`src/rtl/mc_ctrl_pkg.sv`:
```
// Shared control encodings for the multi-cycle MIPS-subset controller: states,
// ALU operation codes, opcode/funct values and datapath select encodings.
package mc_ctrl_pkg;

    typedef enum logic [3:0] {
        S_FETCH    = 4'd0,
        S_DECODE   = 4'd1,
        S_EXEC_R   = 4'd2,
        S_EXEC_I   = 4'd3,
        S_MEM_ADDR = 4'd4,
        S_MEM_RD   = 4'd5,
        S_MEM_WR   = 4'd6,
        S_WB_ALU   = 4'd7,
        S_WB_MEM   = 4'd8,
        S_BRANCH   = 4'd9,
`ifdef MC_CTRL_ILLEGAL_TRAP_EN
        S_JUMP     = 4'd10,
        S_TRAP     = 4'd11
`else
        S_JUMP     = 4'd10
`endif
    } state_t;

    localparam logic [4:0] ALU_ADDU = 5'd0;
    localparam logic [4:0] ALU_ADD  = 5'd1;
    localparam logic [4:0] ALU_SUBU = 5'd2;
    localparam logic [4:0] ALU_SUB  = 5'd3;
    localparam logic [4:0] ALU_AND  = 5'd4;
    localparam logic [4:0] ALU_OR   = 5'd5;
    localparam logic [4:0] ALU_SLT  = 5'd6;
    localparam logic [4:0] ALU_SLL  = 5'd7;
    localparam logic [4:0] ALU_SRL  = 5'd8;
    localparam logic [4:0] ALU_SRA  = 5'd9;
    localparam logic [4:0] ALU_EQL  = 5'd10;
    localparam logic [4:0] ALU_BNE  = 5'd11;
    localparam logic [4:0] ALU_GT0  = 5'd12;

    localparam logic [5:0] OP_RTYPE = 6'h00;
    localparam logic [5:0] OP_J     = 6'h02;
    localparam logic [5:0] OP_JAL   = 6'h03;
    localparam logic [5:0] OP_BEQ   = 6'h04;
    localparam logic [5:0] OP_BNE   = 6'h05;
    localparam logic [5:0] OP_ADDIU = 6'h09;
    localparam logic [5:0] OP_SLTI  = 6'h0A;
    localparam logic [5:0] OP_ORI   = 6'h0D;
    localparam logic [5:0] OP_LUI   = 6'h0F;
    localparam logic [5:0] OP_LW    = 6'h23;
    localparam logic [5:0] OP_SW    = 6'h2B;

    localparam logic [5:0] FN_SLL  = 6'h00;
    localparam logic [5:0] FN_SRL  = 6'h02;
    localparam logic [5:0] FN_SRA  = 6'h03;
    localparam logic [5:0] FN_ADD  = 6'h20;
    localparam logic [5:0] FN_ADDU = 6'h21;
    localparam logic [5:0] FN_SUB  = 6'h22;
    localparam logic [5:0] FN_SUBU = 6'h23;
    localparam logic [5:0] FN_AND  = 6'h24;
    localparam logic [5:0] FN_OR   = 6'h25;
    localparam logic [5:0] FN_SLT  = 6'h2A;

    localparam logic [1:0] REGDST_RT  = 2'd0;
    localparam logic [1:0] REGDST_RD  = 2'd1;
    localparam logic [1:0] REGDST_R31 = 2'd2;

    localparam logic [1:0] M2R_ALUOUT = 2'd0;
    localparam logic [1:0] M2R_MDR    = 2'd1;
    localparam logic [1:0] M2R_PC     = 2'd2;

    localparam logic [1:0] SRCB_RT      = 2'd0;
    localparam logic [1:0] SRCB_FOUR    = 2'd1;
    localparam logic [1:0] SRCB_IMM     = 2'd2;
    localparam logic [1:0] SRCB_IMM_SH2 = 2'd3;

    localparam logic [1:0] PCSRC_ALU    = 2'd0;
    localparam logic [1:0] PCSRC_ALUOUT = 2'd1;
    localparam logic [1:0] PCSRC_JUMP   = 2'd2;

endpackage

```
`src/rtl/mc_ctrl_alu_dec.sv`:
```
// mc_alu_dec: combinational map of (state, op, funct) to ALU operation code,
// immediate extension mode and an illegal-instruction flag.
module mc_alu_dec
    import mc_ctrl_pkg::*;
(
    input  state_t     i_state,
    input  logic [5:0] i_op,
    input  logic [5:0] i_funct,
    output logic [4:0] o_alu_op,
    output logic       o_ext_op,
    output logic       o_illegal
);

    logic [4:0] w_rAluOp;
    logic       w_rLegal;

    always_comb begin
        w_rAluOp = ALU_ADDU;
        w_rLegal = 1'b1;
        case (i_funct)
            FN_ADDU: w_rAluOp = ALU_ADDU;
            FN_ADD:  w_rAluOp = ALU_ADD;
            FN_SUBU: w_rAluOp = ALU_SUBU;
            FN_SUB:  w_rAluOp = ALU_SUB;
            FN_AND:  w_rAluOp = ALU_AND;
            FN_OR:   w_rAluOp = ALU_OR;
            FN_SLT:  w_rAluOp = ALU_SLT;
            FN_SLL:  w_rAluOp = ALU_SLL;
            FN_SRL:  w_rAluOp = ALU_SRL;
            FN_SRA:  w_rAluOp = ALU_SRA;
            default: w_rLegal = 1'b0;
        endcase
    end

    always_comb begin
        o_illegal = 1'b1;
        case (i_op)
            OP_RTYPE: o_illegal = !w_rLegal;
            OP_J, OP_JAL, OP_BEQ, OP_BNE, OP_ADDIU, OP_SLTI,
            OP_ORI, OP_LUI, OP_LW, OP_SW: o_illegal = 1'b0;
            default: o_illegal = 1'b1;
        endcase
    end

    // lui places the immediate in the upper half, so its extension mode is irrelevant
    always_comb begin
        o_alu_op = ALU_ADDU;
        o_ext_op = 1'b0;
        case (i_state)
            S_DECODE, S_MEM_ADDR: o_ext_op = 1'b1;
            S_EXEC_R: o_alu_op = w_rAluOp;
            S_EXEC_I: begin
                case (i_op)
                    OP_ORI:   o_alu_op = ALU_OR;
                    OP_ADDIU: o_ext_op = 1'b1;
                    OP_SLTI: begin
                        o_alu_op = ALU_SLT;
                        o_ext_op = 1'b1;
                    end
                    OP_LUI:   o_alu_op = ALU_GT0;
                    default:  o_alu_op = ALU_ADDU;
                endcase
            end
            S_BRANCH: o_alu_op = (i_op == OP_BNE) ? ALU_BNE : ALU_EQL;
            default: o_alu_op = ALU_ADDU;
        endcase
    end

endmodule

```
`src/rtl/mc_ctrl.sv`:
```
// Multi-cycle main controller for the MIPS-subset datapath.
// Optional MC_CTRL_ILLEGAL_TRAP_EN: illegal instructions lock into S_TRAP (illegal_o).
module mc_ctrl
    import mc_ctrl_pkg::*;
#(
    parameter int RESET_STATE_HOLD = 0
)
(
    input  logic       clk,
    input  logic       rstn,
    input  logic [5:0] op,
    input  logic [5:0] funct,
    input  logic       zero,
    input  logic       mem_ready,
    output logic       pc_write,
    output logic       ir_write,
    output logic       mem_read,
    output logic       mem_write,
    output logic       iord,
    output logic       reg_write,
    output logic [1:0] reg_dst,
    output logic [1:0] mem_to_reg,
    output logic       alu_src_a,
    output logic [1:0] alu_src_b,
    output logic       ext_op,
    output logic [4:0] alu_op,
    output logic [1:0] pc_source,
`ifdef MC_CTRL_ILLEGAL_TRAP_EN
    output logic [3:0] state_o,
    output logic       illegal_o
`else
    output logic [3:0] state_o
`endif
);

    localparam logic [3:0] HOLD_INIT = 4'(RESET_STATE_HOLD);

    state_t     r_state;
    state_t     w_nextState;
    logic [3:0] r_hold;
    logic [5:0] r_op;
    logic [5:0] r_funct;
    logic [5:0] w_decOp;
    logic [5:0] w_decFunct;
    logic [4:0] w_aluOp;
    logic       w_extOp;
    logic       w_illegal;
    logic       w_holding;

    assign w_holding  = (r_hold != 4'd0);
    // DECODE classifies the live IR fields; later states use the latched copy
    assign w_decOp    = (r_state == S_DECODE) ? op    : r_op;
    assign w_decFunct = (r_state == S_DECODE) ? funct : r_funct;

    mc_alu_dec u_alu_dec (
        .i_state   (r_state),
        .i_op      (w_decOp),
        .i_funct   (w_decFunct),
        .o_alu_op  (w_aluOp),
        .o_ext_op  (w_extOp),
        .o_illegal (w_illegal)
    );

    always_ff @(posedge clk or negedge rstn) begin
        if (!rstn) begin
            r_state <= S_FETCH;
            r_hold  <= HOLD_INIT;
            r_op    <= '0;
            r_funct <= '0;
        end else begin
            r_state <= w_nextState;
            if (r_state == S_FETCH && w_holding) begin
                r_hold <= r_hold - 4'd1;
            end
            if (r_state == S_DECODE) begin
                r_op    <= op;
                r_funct <= funct;
            end
        end
    end

    always_comb begin
        w_nextState = r_state;
        case (r_state)
            S_FETCH: begin
                if (!w_holding && mem_ready) w_nextState = S_DECODE;
            end
            S_DECODE: begin
                if (w_illegal) begin
`ifdef MC_CTRL_ILLEGAL_TRAP_EN
                    w_nextState = S_TRAP;
`else
                    w_nextState = S_FETCH;
`endif
                end else begin
                    case (op)
                        OP_RTYPE:       w_nextState = S_EXEC_R;
                        OP_LW, OP_SW:   w_nextState = S_MEM_ADDR;
                        OP_BEQ, OP_BNE: w_nextState = S_BRANCH;
                        OP_J, OP_JAL:   w_nextState = S_JUMP;
                        default:        w_nextState = S_EXEC_I;
                    endcase
                end
            end
            S_EXEC_R, S_EXEC_I: w_nextState = S_WB_ALU;
            S_MEM_ADDR: w_nextState = (r_op == OP_LW) ? S_MEM_RD : S_MEM_WR;
            S_MEM_RD: begin
                if (mem_ready) w_nextState = S_WB_MEM;
            end
            S_MEM_WR: begin
                if (mem_ready) w_nextState = S_FETCH;
            end
`ifdef MC_CTRL_ILLEGAL_TRAP_EN
            S_TRAP: w_nextState = S_TRAP;
`endif
            default: w_nextState = S_FETCH;
        endcase
    end

    // Outputs are forced idle while reset is asserted so in-flight requests drop at once
    always_comb begin
        pc_write   = 1'b0;
        ir_write   = 1'b0;
        mem_read   = 1'b0;
        mem_write  = 1'b0;
        iord       = 1'b0;
        reg_write  = 1'b0;
        reg_dst    = REGDST_RT;
        mem_to_reg = M2R_ALUOUT;
        alu_src_a  = 1'b0;
        alu_src_b  = SRCB_RT;
        pc_source  = PCSRC_ALU;
        alu_op     = ALU_ADDU;
        ext_op     = 1'b0;
        if (rstn) begin
            alu_op = w_aluOp;
            ext_op = w_extOp;
            case (r_state)
                S_FETCH: begin
                    alu_src_b = SRCB_FOUR;
                    mem_read  = !w_holding;
                    pc_write  = !w_holding && mem_ready;
                    ir_write  = !w_holding && mem_ready;
                end
                S_DECODE: alu_src_b = SRCB_IMM_SH2;
                S_EXEC_R: alu_src_a = 1'b1;
                S_EXEC_I, S_MEM_ADDR: begin
                    alu_src_a = 1'b1;
                    alu_src_b = SRCB_IMM;
                end
                S_MEM_RD: begin
                    mem_read = 1'b1;
                    iord     = 1'b1;
                end
                S_MEM_WR: begin
                    mem_write = 1'b1;
                    iord      = 1'b1;
                end
                S_WB_ALU: begin
                    reg_write = 1'b1;
                    reg_dst   = (r_op == OP_RTYPE) ? REGDST_RD : REGDST_RT;
                end
                S_WB_MEM: begin
                    reg_write  = 1'b1;
                    mem_to_reg = M2R_MDR;
                end
                S_BRANCH: begin
                    alu_src_a = 1'b1;
                    pc_source = PCSRC_ALUOUT;
                    pc_write  = zero;
                end
                S_JUMP: begin
                    pc_write  = 1'b1;
                    pc_source = PCSRC_JUMP;
                    if (r_op == OP_JAL) begin
                        reg_write  = 1'b1;
                        reg_dst    = REGDST_R31;
                        mem_to_reg = M2R_PC;
                    end
                end
                default: pc_write = 1'b0;
            endcase
        end
    end

    assign state_o = r_state;

`ifdef MC_CTRL_ILLEGAL_TRAP_EN
    assign illegal_o = rstn && (r_state == S_TRAP);
`endif

endmodule
```
`config.mk`:
```
export PLATFORM = ihp-sg13g2
export DESIGN_NAME = mc_ctrl
export DESIGN_NICKNAME = d
export VERILOG_FILES = /design/src/rtl/mc_ctrl_pkg.sv /design/src/rtl/mc_ctrl_alu_dec.sv /design/src/rtl/mc_ctrl.sv
export SDC_FILE = /design/constraint.sdc
export NUM_CORES = 1
export LEC_CHECK = 0
export ABC_AREA = 1
export BUFFER_PORTS_ARGS = -buffer_cell sg13g2_buf_1
export CAP_MARGIN = 20
export CORE_MARGIN = 20
export CORE_UTILIZATION = 55
export CTS_CLUSTER_SIZE = 5
export DETAILED_ROUTE_END_ITERATION = 7
export GPL_TIMING_DRIVEN = 0
export PLACE_DENSITY = 0.78
export SETUP_SLACK_MARGIN = 0.5
export SYNTH_ARGS = -nofsm -noshare
export SYNTH_HDL_FRONTEND = slang
export SYNTH_HIERARCHICAL = 1
export SYNTH_SLANG_ARGS = --single-unit
```
`constraint.sdc`:
```
create_clock -name clk -period 2.3 [get_ports clk]
set_input_delay 0.23 -clock clk [delete_from_list [all_inputs] [get_ports clk]]
set_output_delay 0.23 -clock clk [all_outputs]
set_load 0.005 [all_outputs]
```
After elaboration in Yosys (flattened, before gate mapping)
Cells that the tools add are included.

operators by class
  eq/ne operators = 40
  mux-type cells = 44
  reductions and logical operators = 23
  $add $sub $neg = 1

operators by type and width
  kind                count
  $eq 6x6->1 const B  12
  $eq 6x2->1 const B  7
  $pmux 4 s9          1
  $eq 6x3->1 const B  4
  $eq 6x4->1 const B  4
  $logic_not 6->1     4
  $pmux 4 s6          1
  $reduce_or 10->1    2
  $reduce_or 2->1     9
  $mux 1              17
  $eq 4x3->1 const B  4
  $mux 4              4
  $pmux 4 s4          1
  $pmux 5 s3          1
  $eq 4x4->1 const B  3
  $mux 2              6
  $mux 6              2
  $pmux 2 s2          3
  $pmux 4 s3          1
  $eq 4x2->1 const B  2
  $pmux 1 s2          4
  $pmux 2 s3          1
  $mux 5              1
  $eq 4x1->1 const B  1
  other kinds (10)    13

word-level totals
  input port bits = 16
  register bits = 20
  output and inout port bits = 25
  logic and storage cells = 112

Logic depth before layout (Yosys ltp)
Gate-level depths: netlist (run 1).

  depth after elaboration = 9
  gate-level depth with buffers = 18
  gate-level depth less buffers = 17

Modules after synthesis
Netlist (run 1), hierarchy kept.

modules (own cells, without submodules)
  module      seq. area each (um^2)  cells each  times used  area each (um^2)
  mc_ctrl     979.8                  152         1           2137.4
  mc_alu_dec  0.0                    98          1           841.9

Worst setup path after synthesis (run 1)
OpenSTA, ideal clock, no wires.

  kind = reg-to-reg
  start = register r_state[0] (netlist: state_o[0])
  end = register r_state[0] (netlist: state_o[0])
  stages on the path, launching flop included = 17
  data arrival time = 1.614 ns
  data required time = 2.182 ns
  period minus slack after synthesis = 1.732 ns
  library setup time = 0.118 ns
  path slack = 0.568 ns
  path buffers = 1
  cell sequence = dfrbpq_1 inv_2 nor2_2 nand2_2 buf_4 o21ai_1 nor2b_1 nand3b_1 nand2_1 nor2_1 nand2_1 nand2_1 nor2_2 nand3_1 nand2_1 nand2_1 nand2_1

on the way
  elaborated cells between the ends (all ways) = 42
  classes of those cells = eq/ne (28); mux (6); reduce/logical (8)

RTL lines
  element                             line                   text
  from (decl)                         mc_ctrl.sv:38          state_t r_state;
  from (signal assigned)              mc_ctrl.sv:71          r_state <= w_nextState;
  $eq 4x1->1 (*)                      mc_ctrl.sv:52          assign w_decOp = (r_state == S_DECODE) ? op : r_op;
  $mux 6 (*)                          --
  net w_decOp[1]                      mc_ctrl.sv:43          logic [5:0] w_decOp;
  $eq 6x2->1 (tied with other cells)  mc_ctrl_alu_dec.sv:37  case (i_op)
  $reduce_or 10->1                    mc_ctrl_alu_dec.sv:37
  $pmux 1 s2 (*)                      mc_ctrl_alu_dec.sv:37
  net w_illegal                       mc_ctrl.sv:47          logic w_illegal;
  $mux 4 (*)                          mc_ctrl.sv:89          if (w_illegal) begin
  $pmux 4 s6 (*)                      mc_ctrl.sv:84          case (r_state)

The timed path passes the listed nets; every way through them passes the cells marked *.
A chain may end at the register's enable or synchronous reset.

Worst setup path in the final report (run 1)
  start = register r_state[0] (netlist: state_o[0])
  end = output alu_op[2]

on the way
  longest elaborated chain between the ends = 6
  elaborated cells between the ends (all ways) = 22
  classes of those cells = eq/ne (15); mux (6); reduce/logical (1)

RTL lines
  element         line                   text
  $eq 4x1->1 (*)  mc_ctrl.sv:52
  $mux 6 (*)      --
  net w_decOp[1]  mc_ctrl.sv:43
  $eq 6x4->1      mc_ctrl_alu_dec.sv:53  case (i_op)
  $pmux 4 s3 (*)  mc_ctrl_alu_dec.sv:53
  $pmux 5 s3 (*)  mc_ctrl_alu_dec.sv:49  case (i_state)
  net w_aluOp[2]  mc_ctrl.sv:45          logic [4:0] w_aluOp;
  $mux 5 (*)      mc_ctrl.sv:135         if (rstn) begin
  to (decl)       mc_ctrl.sv:26          output logic [4:0] alu_op,

Marks and branches as above.

==> results of run 1 <==
-- registers in the layout, indices dropped and copies added (netlist names) --
name and flops:
r_op 6, state_o 4, r_hold 4, r_funct 6
-- area by class of cell --
class                   instances  area (µm²)  share of cell area
multi-input cells             183        1780               0.459
flip-flops and latches         20         987               0.254
repair buffers                 84         728               0.187
inverters                      42         261              0.0673
clock buffers                   5        72.6              0.0187
plain buffers                   4        45.4              0.0117
tie cells                       1        7.26             0.00187
-- stage by stage --
stage / cells / TNS [ns] / hold slack [ns]
2_1_floorplan: 250 / 0 / 0.273
3_3_place_gp: 289 / 0 / 0.288
3_5_place_dp: 297 / -0.0145 / 0.290
4_1_cts: 326 / 0 / 0.277
5_1_grt: 339 / 0 / 0.284
6_report: 339 / 0 / 0.277
-- worst paths after layout --
check | to | slack [ns]
min | r_funct[5] | 0.28
min reg2reg | r_hold[3] | 0.30
max | alu_op[2] | 0.45
max in group asynchronous | r_op[1] | 1.63
min in group asynchronous | state_o[3] | 0.37
max reg2reg | state_o[0] | 0.53
-- logic make-up (layout without fill, tap and decap cells) --
group,Yosys count,in the layout,synth area share
muxes,8,8,0.0487
buffers and inverters,46,135,0.0944
xor gates and xnor gates,1,1,0.00487
other,1,1,0.00244
DFF,20,20,0.329
and+or+nand+nor,150,150,0.446
AOI/OAI and AO/OA,24,24,0.0743
-- layer usage --
metal,global-route usage,routed length [µm]
Metal4,0.00227,499
Metal2,0.198,3630
Metal5,0,2
Metal3,0.112,2980
-- power by group through the flow --
stage | sequential, µW | combinational [µW] | clock, µW
CTS | 726 | 1100 | 158
global route | 736 | 1390 | 175
finish | 727 | 1270 | 157
detailed placement | 725 | 879 | 0
floorplan | 729 | 656 | 0
global placement | 745 | 834 | 0
-- cell usage in the layout (no fill, tap or decap), types with 9 or more instances in the layout --
| master | instances |
|---|---|
| buf_1 | 69 |
| buf_2 | 13 |
| dfrbpq_1 | 16 |
| inv_1 | 34 |
| nand2_1 | 42 |
| nand2_2 | 17 |
| nand3_1 | 21 |
| nor2_1 | 19 |
| nor2_2 | 18 |
| nor2b_1 | 9 |
| o21ai_1 | 13 |
-- repair_timing --
item,4_1_cts,5_1_grt
setup endpoints to repair,9,16
setup buffers,24,13
endpoints found under the hold margin,0,0
gates resized for setup,24,28
pin swaps,8,22
==> run_results.csv, run 1 <==
group,metric,value,unit
layout,area_delta_synth_final,30.4,%
floorplan,rows,18,
cts,htree_levels,2,
layout,drive_above_1_share,0.245,
pwr,power.total,2150,µW
floorplan,nWellTaps,0,
route,drtIter0Drc,136,
cts,clock_sinks,20,
synthesis,synth-seq-area-share,0.329,
route,via_per_inst,5.68,
timing,rsz0062_at_grt,"yes",
cts,clk_path_buf_depth,2,
floorplan,dieArea,0.0129,mm²
synthesis,syn_nets,266,
timing,finalCritPeriodShare,0.805,
synthesis,syn_area_per_cell,11.9,µm²
cts,cts_hold_buf,0,
synthesis,synth_flop_cell,"dfrbpq_1",
timing,final-hold-violation-count,0,
global_routing,grt_usage,0.0754,
pwr,combPwrFrac,0.589,
cts,clk_pin_slew,0.04,ns
synthesis,syn-cell-area,0.00298,mm²
worst_setup_path,r2r_start,"state_o[0]",
worst_setup_path,r2r_cells,19,
worst_setup_path,worstPathArrival,1.62,ns
layout,final_area,0.00388,mm²
pwr,swShare,0.390,
synthesis,synth-seq-cells,20,
timing,layout_setup_ws,0.449,ns
route,num_vias,1926,
placement,hpwl,4.87,mm
synthesis,synth_most_common_cell,"nand2_1",
cts,cts_made_buffers,5,
timing,fmax,540,MHz
worst_setup_path,startpoint_type,"register",
worst_setup_path,slowest_stage,"dfrbpq_2",
worst_setup_path,critical_path_class,"reg -> out",
global_routing,antenna_found_initial,0,
floorplan,io_pins,41,
global_routing,grt_pass1_wl,10.8,mm
route,drtAntennaViolNets,0,
route,first_pass_iters,4,
hold_path,hold_class,"in -> reg",
route,drc_errors,0,
pwr,switchingPower,840,µW
cts,cts_tree,"built",
worst_setup_path,required,2.07,ns
timing,worst_pin_slew,0.227,ns
placement,routabilityCongestion,0.532,
pwr,power.leakage,0.0927,µW
pwr,vdd_drop_max,0.00952,V
synthesis,synth_area_leaders,"dfrbpq_1 33%, nand2_1 12%, inv_1 6.4%",
floorplan,fp.dieH,114,µm
timing,setup_viol,0,
worst_setup_path,worst-path-max-fanout,8,
cts,root_buffer,"buf_4",
flow_run,cap_viol_max_count,0,
placement,pre_cts_slack,-0.0109,ns
global_routing,overflow,0,
floorplan,die_w,114,µm
layout,fin_util,0.777,
route,wire_per_inst,21.0,µm
pwr,internal-power,1310,µW
timing,relSlewSlack,0.910,
synthesis,yosysUniqueCellTypes,27,
floorplan,core_area,0.00500,mm²
worst_setup_path,max_stage_delay,0.20,ns
layout,antenna_cells,0,
pwr,pwr-share-clk,0.073,
synthesis,yosys.area.top_type_share,0.329,
pwr,p_seq_frac,0.338,
placement,place_area,0.00332,mm²
synthesis,yosys.area.top_type,"dfrbpq_1",
route,finalWirelength,7.12,mm
cts,clk_latency,0.19,ns
worst_setup_path,cpMostUsedCell,"nand2_1",
global_routing,grt_pass1_vias,1763,
placement,portBuffers,39,
synthesis,synth_commonest_cells,"51 x nand2_1, 35 x inv_1, 23 x nor2_1, 21 x nand3_1, 20 x dfrbpq_1",
hold_path,worstHoldStart,"funct[5]",
pwr,power.density,554,mW/mm²
worst_setup_path,cp-end-kind,"output port",
timing,drv_fanout,0,
status,status,"complete, no violations",
layout,fin_nets,357,
synthesis,yosys_warnings,4,
worst_setup_path,cp_top_family,"simple AND/OR/NAND/NOR gates",
worst_setup_path,startpoint,"state_o[0]",
timing,drv_slew,0,
synthesis,synth_cells,250,
layout,fillers,235,
worst_setup_path,critical_path_cell_count,16,
floorplan,start_util,0.596,
worst_setup_path,crit_chain,"buf_8 > inv_8 > nor2_2 > nand2_2 > buf_8 > buf_16 > o21ai_1 > buf_1 > nor2b_1 > nand3b_1 > nand2_1 > nand2_1 > nand2_1 > nand2_1 > inv_1 > buf_2",
timing,fin_skew,0.00222,ns
hold_path,hold_path_depth,2,
global_routing,grt_max_degree,9,
worst_setup_path,critPathBufInv,7,
timing,finalCriticalPeriod,1.85,ns
Power figures use the tool's default switching activity.
==> inputs of run 2 (changes only) <==
ABC_AREA = 0   (was 1)
CORE_UTILIZATION = 50   (was 55)
PLACE_DENSITY = 0.74   (was 0.78)
clock period = 1.6 ns   (was 2.3 ns; I/O delays follow)
==> run_results.csv, run 2 <==
group,metric,value,unit
timing,worst_pin_slew,0.256,ns
layout,fillers,220,
worst_setup_path,slowest_stage,"or3_1",
route,num_vias,1985,
global_routing,grt_pass1_wl,11.6,mm
pwr,power.total,3970,µW
timing,fin_skew,0.00672,ns
timing,final-hold-violation-count,0,
placement,place_area,0.00338,mm²
route,drtIter0Drc,97,
floorplan,start_util,0.539,
timing,drv_fanout,0,
route,first_pass_iters,4,
pwr,combPwrFrac,0.675,
status,status,"complete, but fails checks",
global_routing,antenna_found_initial,0,
timing,rsz0062_at_grt,"yes",
placement,routabilityCongestion,0.499,
flow_run,cap_viol_max_count,0,
worst_setup_path,worstPathArrival,2.12,ns
worst_setup_path,max_stage_delay,0.23,ns
worst_setup_path,r2r_slack,-0.46,ns
worst_setup_path,reg2reg_to,"state_o[0]",
placement,hpwl,4.98,mm
synthesis,synth_flop_cell,"dfrbpq_1",
worst_setup_path,crit_end,"state_o[0]",
layout,fin_nets,337,
timing,layout_setup_ws,-0.460,ns
floorplan,die_w,117,µm
synthesis,synth-seq-area-share,0.329,
cts,htree_levels,2,
synthesis,synth_commonest_cells,"20 x dfrbpq_1, 18 x o21ai_1, 16 x nor2_1, 15 x nor3_1, 14 x nand2_1",
worst_setup_path,required,1.66,ns
global_routing,grt_usage,0.0746,
synthesis,synth_most_common_cell,"dfrbpq_1",
timing,finalCriticalPeriod,2.06,ns
cts,clk_latency,0.19,ns
floorplan,core_area,0.00552,mm²
synthesis,syn_area_per_cell,14.0,µm²
route,top_layer,"Metal5",
global_routing,overflow,0,
floorplan,io_pins,41,
synthesis,yosysUniqueCellTypes,38,
worst_setup_path,r2r_cells,16,
timing,drv_slew,0,
global_routing,grt_pass1_vias,1804,
hold_path,hold_class,"in -> reg",
worst_setup_path,worst-path-max-fanout,8,
layout,final_common_cell,"buf_1",
layout,final_area,0.00441,mm²
worst_setup_path,critical_path_class,"reg -> reg",
cts,cts_hold_buf,0,
layout,area_delta_synth_final,48.1,%
pwr,swShare,0.356,
route,wire_per_inst,25.6,µm
status,violations,"setup timing",
synthesis,syn-cell-area,0.00297,mm²
route,wl_metal3,3.10,mm
floorplan,rows,19,
route,drc_errors,0,
pwr,power.leakage,0.111,µW
timing,finalCritPeriodShare,1.29,
worst_setup_path,cpMostUsedCell,"buf_16",
layout,drive_above_1_share,0.305,
layout,antenna_cells,0,
worst_setup_path,startpoint,"state_o[0]",
worst_setup_path,r2r_start,"state_o[0]",
cts,cts_tree,"built",
route,wl_metal2,4.55,mm
cts,clk_path_buf_depth,2,
route,drtAntennaViolNets,0,
pwr,vdd_drop_max,0.00773,V
synthesis,synth_cells,212,
placement,portBuffers,39,
synthesis,yosys_warnings,4,
synthesis,yosys.area.top_type_share,0.329,
floorplan,dieArea,0.0137,mm²
global_routing,grt_max_degree,9,
pwr,internal-power,2560,µW
worst_setup_path,startpoint_type,"register",
timing,setup_viol,9,
timing,relSlewSlack,0.898,
worst_setup_path,crit_chain,"buf_16 > buf_16 > nor2b_2 > nand2_2 > buf_8 > buf_16 > buf_1 > mux2_2 > nor2b_2 > a21o_1 > a221oi_1 > or3_1 > buf_1 > nor4_2 > nor2_1 > a22oi_1",
route,finalWirelength,8.21,mm
synthesis,synth_area_leaders,"dfrbpq_1 33%, mux2_1 6.7%, o21ai_1 5.5%",
cts,root_buffer,"buf_4",
layout,reg.largest.list,"r_funct: 6 flops, r_op: 6 flops",
timing,tns,-3.02,ns
pwr,switchingPower,1410,µW
worst_setup_path,cp-end-kind,"register",
route,via_per_inst,6.18,
cts,clock_sinks,20,
synthesis,yosys.area.top_type,"dfrbpq_1",
layout,final_cell_mix,"68 x buf_1, 23 x buf_2, 18 x o21ai_1, 17 x dfrbpq_1, 12 x buf_8",
cts,cts_made_buffers,5,
cts,clk_pin_slew,0.04,ns
route,metal4_length,548,µm
pwr,power.density,901,mW/mm²
hold_path,hold_path_depth,2,
timing,hold_slack,0.218,ns
floorplan,fp.dieH,117,µm
floorplan,nWellTaps,0,
pwr,pwr-share-clk,0.061,
synthesis,synth-seq-cells,20,
timing,fmax,485,MHz
synthesis,syn_nets,228,
pwr,p_seq_frac,0.264,
==> run 2: cell types whose count changed after synthesis, moves of 7 or more <==
cell,change
a22oi_1,+7
and2_1,+8
inv_1,-23
nand2_1,-37
nand2_2,-7
nand2b_1,+9
nand3_1,-15
nor2_1,-7
nor2_2,-13
nor3_1,+11
==> run 2: worst min path at each step <==
| stage | startpoint | endpoint |
|---|---|---|
| CTS | funct[1] | r_funct[1] |
| global placement | r_hold[3] | r_hold[3] |
| detailed placement | r_hold[3] | r_hold[3] |
| finish | funct[1] | r_funct[1] |
| global route | funct[4] | r_funct[4] |
| floorplan | rstn | r_funct[0] |
==> run 2: layout make-up <==
type                            instances  area, µm²  share of cell area
Multi-Input combinational cell        169       1910               0.433
Timing Repair Buffer                  102       1150               0.262
Sequential cell                        20        985               0.224
Buffer                                  9        178              0.0404
Clock buffer                            7       87.1              0.0198
Inverter                               13       85.3              0.0194
Tie cell                                1       7.26             0.00165
==> run 2: per-layer routing <==
layer	vias to the layer above	global-route usage
Metal5	-	0
Metal2	914	0.205
Metal4	2	0.00138
Metal3	91	0.105
Metal1	978	-
==> run 2: critical path, delay by kind of cell (launching register included) <==
kind	cells	cell delay (ns)
buffers and inverters	6	0.50
and+or+nand+nor	6	0.76
AOI/OAI and AO/OA	3	0.28
muxes	1	0.17
DFF	1	0.21
==> run 2: power groups by stage <==
stage	Clock, µW	Sequential (µW)	Combinational (µW)
after detailed placement	0	1070	1640
after global placement	0	1090	1560
after global routing	266	1060	2850
after floorplan	0	1060	1250
final	242	1050	2680
after CTS	245	1040	2330
==> run 2: logic make-up after synthesis <==
| family | after synthesis | share of synthesized area |
|---|---|---|
| compound gates | 43 | 0.144 |
| buf+inv | 22 | 0.0824 |
| simple gates | 113 | 0.365 |
| mux | 11 | 0.0671 |
| other cells | 1 | 0.00244 |
| xor+xnor | 2 | 0.00976 |
| flops | 20 | 0.329 |
==> run 2: timing repair <==
item	in CTS	in global routing
pin swaps	19	18
gates resized for setup	77	27
setup endpoints to repair	39	32
setup buffers	30	19
==> run 2: metrics by stage <==
step | std cells | util | setup WS, ns
2_1_floorplan | 212 | - | -0.124
3_3_place_gp | 251 | 0.595 | -0.428
3_5_place_dp | 265 | 0.613 | -0.876
4_1_cts | 302 | 0.753 | -0.279
5_1_grt | 321 | 0.799 | -0.536
6_report | 321 | 0.799 | -0.460
==> inputs of run 3 (changes only) <==
GPL_ROUTABILITY_DRIVEN = 0   (was not set)
PLACE_DENSITY = 0.79   (was 0.74)
SKIP_LAST_GASP = 1   (was not set)
==> run_results.csv, run 3 (same netlist as run 2, synthesis figures left out) <==
group,metric,value,unit
status,status,"complete, but fails checks",
status,violations,"setup timing",
placement,place_area,0.00339,mm²
floorplan,dieArea,0.0137,mm²
global_routing,grt_usage,0.103,
floorplan,nWellTaps,0,
worst_setup_path,worst-path-max-fanout,2,
pwr,pwr-share-clk,0.053,
flow_run,cap_viol_max_count,0,
timing,setup_viol,15,
cts,cts_made_buffers,5,
timing,fin_skew,0.00604,ns
floorplan,die_w,117,µm
layout,drive_above_1_share,0.340,
worst_setup_path,cp-end-kind,"output port",
cts,htree_levels,2,
floorplan,start_util,0.539,
global_routing,grt_pass1_wl,15.7,mm
timing,worst_pin_slew,0.311,ns
worst_setup_path,required,1.44,ns
pwr,power.density,983,mW/mm²
timing,finalCriticalPeriod,2.24,ns
cts,clock_sinks,20,
floorplan,rows,19,
route,drtIter0Drc,243,
route,finalWirelength,12.1,mm
floorplan,core_area,0.00552,mm²
layout,multi_input_area,0.00195,mm²
layout,final_common_cell,"buf_1",
route,first_pass_iters,5,
layout,fin_util,0.891,
cts,cts_tree,"built",
timing,layout_setup_ws,-0.644,ns
layout,reg.largest.list,"r_funct: 6 flops, r_op: 6 flops",
placement,hpwl,4.97,mm
timing,final-hold-violation-count,0,
pwr,switchingPower,1870,µW
timing,rsz0062_at_grt,"yes",
route,num_vias,2516,
global_routing,grt_pass1_vias,2230,
layout,fin_nets,374,
timing,tns,-6.13,ns
layout,fillers,143,
layout,final_area,0.00492,mm²
pwr,power.leakage,0.0983,µW
pwr,vdd_drop_max,0.0152,V
layout,seq_area,987,µm²
cts,clk_latency,0.19,ns
hold_path,hold_class,"in -> async",
pwr,combPwrFrac,0.726,
floorplan,io_pins,41,
timing,drv_fanout,0,
worst_setup_path,critical_path_class,"reg -> out",
pwr,swShare,0.387,
global_routing,antenna_found_initial,0,
cts,root_buffer,"buf_4",
floorplan,fp.dieH,117,µm
timing,hold_slack,0.234,ns
route,drtAntennaViolNets,0,
global_routing,overflow,0,
route,drc_errors,0,
route,wire_per_inst,33.6,µm
route,via_per_inst,7.01,
timing,relSlewSlack,0.876,
cts,clk_pin_slew,0.05,ns
layout,antenna_cells,0,
pwr,internal-power,2960,µW
timing,fmax,446,MHz
pwr,p_seq_frac,0.221,
worst_setup_path,startpoint_type,"register",
layout,final_cell_mix,"91 x buf_1, 30 x buf_2, 18 x buf_8, 18 x o21ai_1, 16 x dfrbpq_1",
cts,cts_hold_buf,0,
placement,pre_cts_slack,-0.976,ns
placement,portBuffers,39,
timing,finalCritPeriodShare,1.40,
layout,area_delta_synth_final,65.3,%
timing,drv_slew,0,
cts,clk_path_buf_depth,2,
worst_setup_path,worstPathArrival,2.08,ns
global_routing,grt_max_degree,9,
==> run 3: changes by cell type in the layout (fill, tap and decap cells not counted), moves of 2 or more <==
cell      change
buf_1        +23
nor3_1        -4
nand2b_1      -2
buf_8         +6
buf_2         +7
buf_16        +2
nor3_2        +4
nand2b_2      +2
==> run 3: power groups by stage <==
stage / combinational (µW) / clock [µW] / sequential (µW)
finish: 3510 / 256 / 1070
global route: 3650 / 271 / 1080
CTS: 2750 / 250 / 1040
detailed placement: 1650 / 0 / 1070
global placement: 1540 / 0 / 1090
floorplan: 1250 / 0 / 1060
==> run 3: final timing paths <==
path	from	endpoint	slack, ns	cells past startpoint
min in group clk	funct[4]	r_funct[4]	0.25	2
setup reg to reg	state_o[0]	state_o[3]	-0.62	18
setup / recovery	state_o[0]	alu_src_a	-0.64	23
max in group asynchronous	rstn	r_hold[1]	1.04	3
hold reg to reg	r_hold[3]	r_hold[3]	0.30	2
hold / removal	rstn	state_o[1]	0.23	2
==> run 3: final cells by class <==
class                   count  share of cell area
multi-input cells         169               0.397
flip-flops and latches     20               0.201
clock buffers               8              0.0192
inverters                  13              0.0181
plain buffers               9              0.0425
repair buffers            139               0.321
tie cells                   1             0.00148
==> run 3: per-layer routing <==
layer   track usage  routed length (µm)
Metal5            0                  18
Metal4       0.0182                2070
Metal3        0.138                4510
Metal2        0.278                5470
==> run 3: stage by stage <==
| stage | cells | total power [µW] |
|---|---|---|
| after floorplan | 212 | 2310 |
| after global placement | 251 | 2630 |
| after detailed placement | 266 | 2720 |
| after CTS | 341 | 4040 |
| after global routing | 359 | 5000 |
| final | 359 | 4830 |
==> run 3: critical path: stages, from the launching register on <==
cell and delay [ns]:
dfrbpq_2 0.22, buf_16 0.08, buf_16 0.06, nor2b_2 0.11
buf_1 0.07, buf_1 0.07, buf_1 0.06, buf_1 0.06
buf_1 0.07, buf_1 0.06, buf_1 0.06, buf_1 0.07
buf_1 0.08, buf_2 0.08, buf_2 0.08, buf_2 0.08
buf_1 0.06, buf_1 0.07, buf_2 0.09, nand2_2 0.04
o21ai_1 0.05, a22oi_1 0.08, nor2_1 0.08, buf_1 0.11
==> run 3: what timing repair did <==
item | 4_1_cts | 5_1_grt
gates resized for setup | 98 | 40
pin swaps | 39 | 22
endpoints found under the setup margin | 39 | 40
setup buffers | 67 | 18
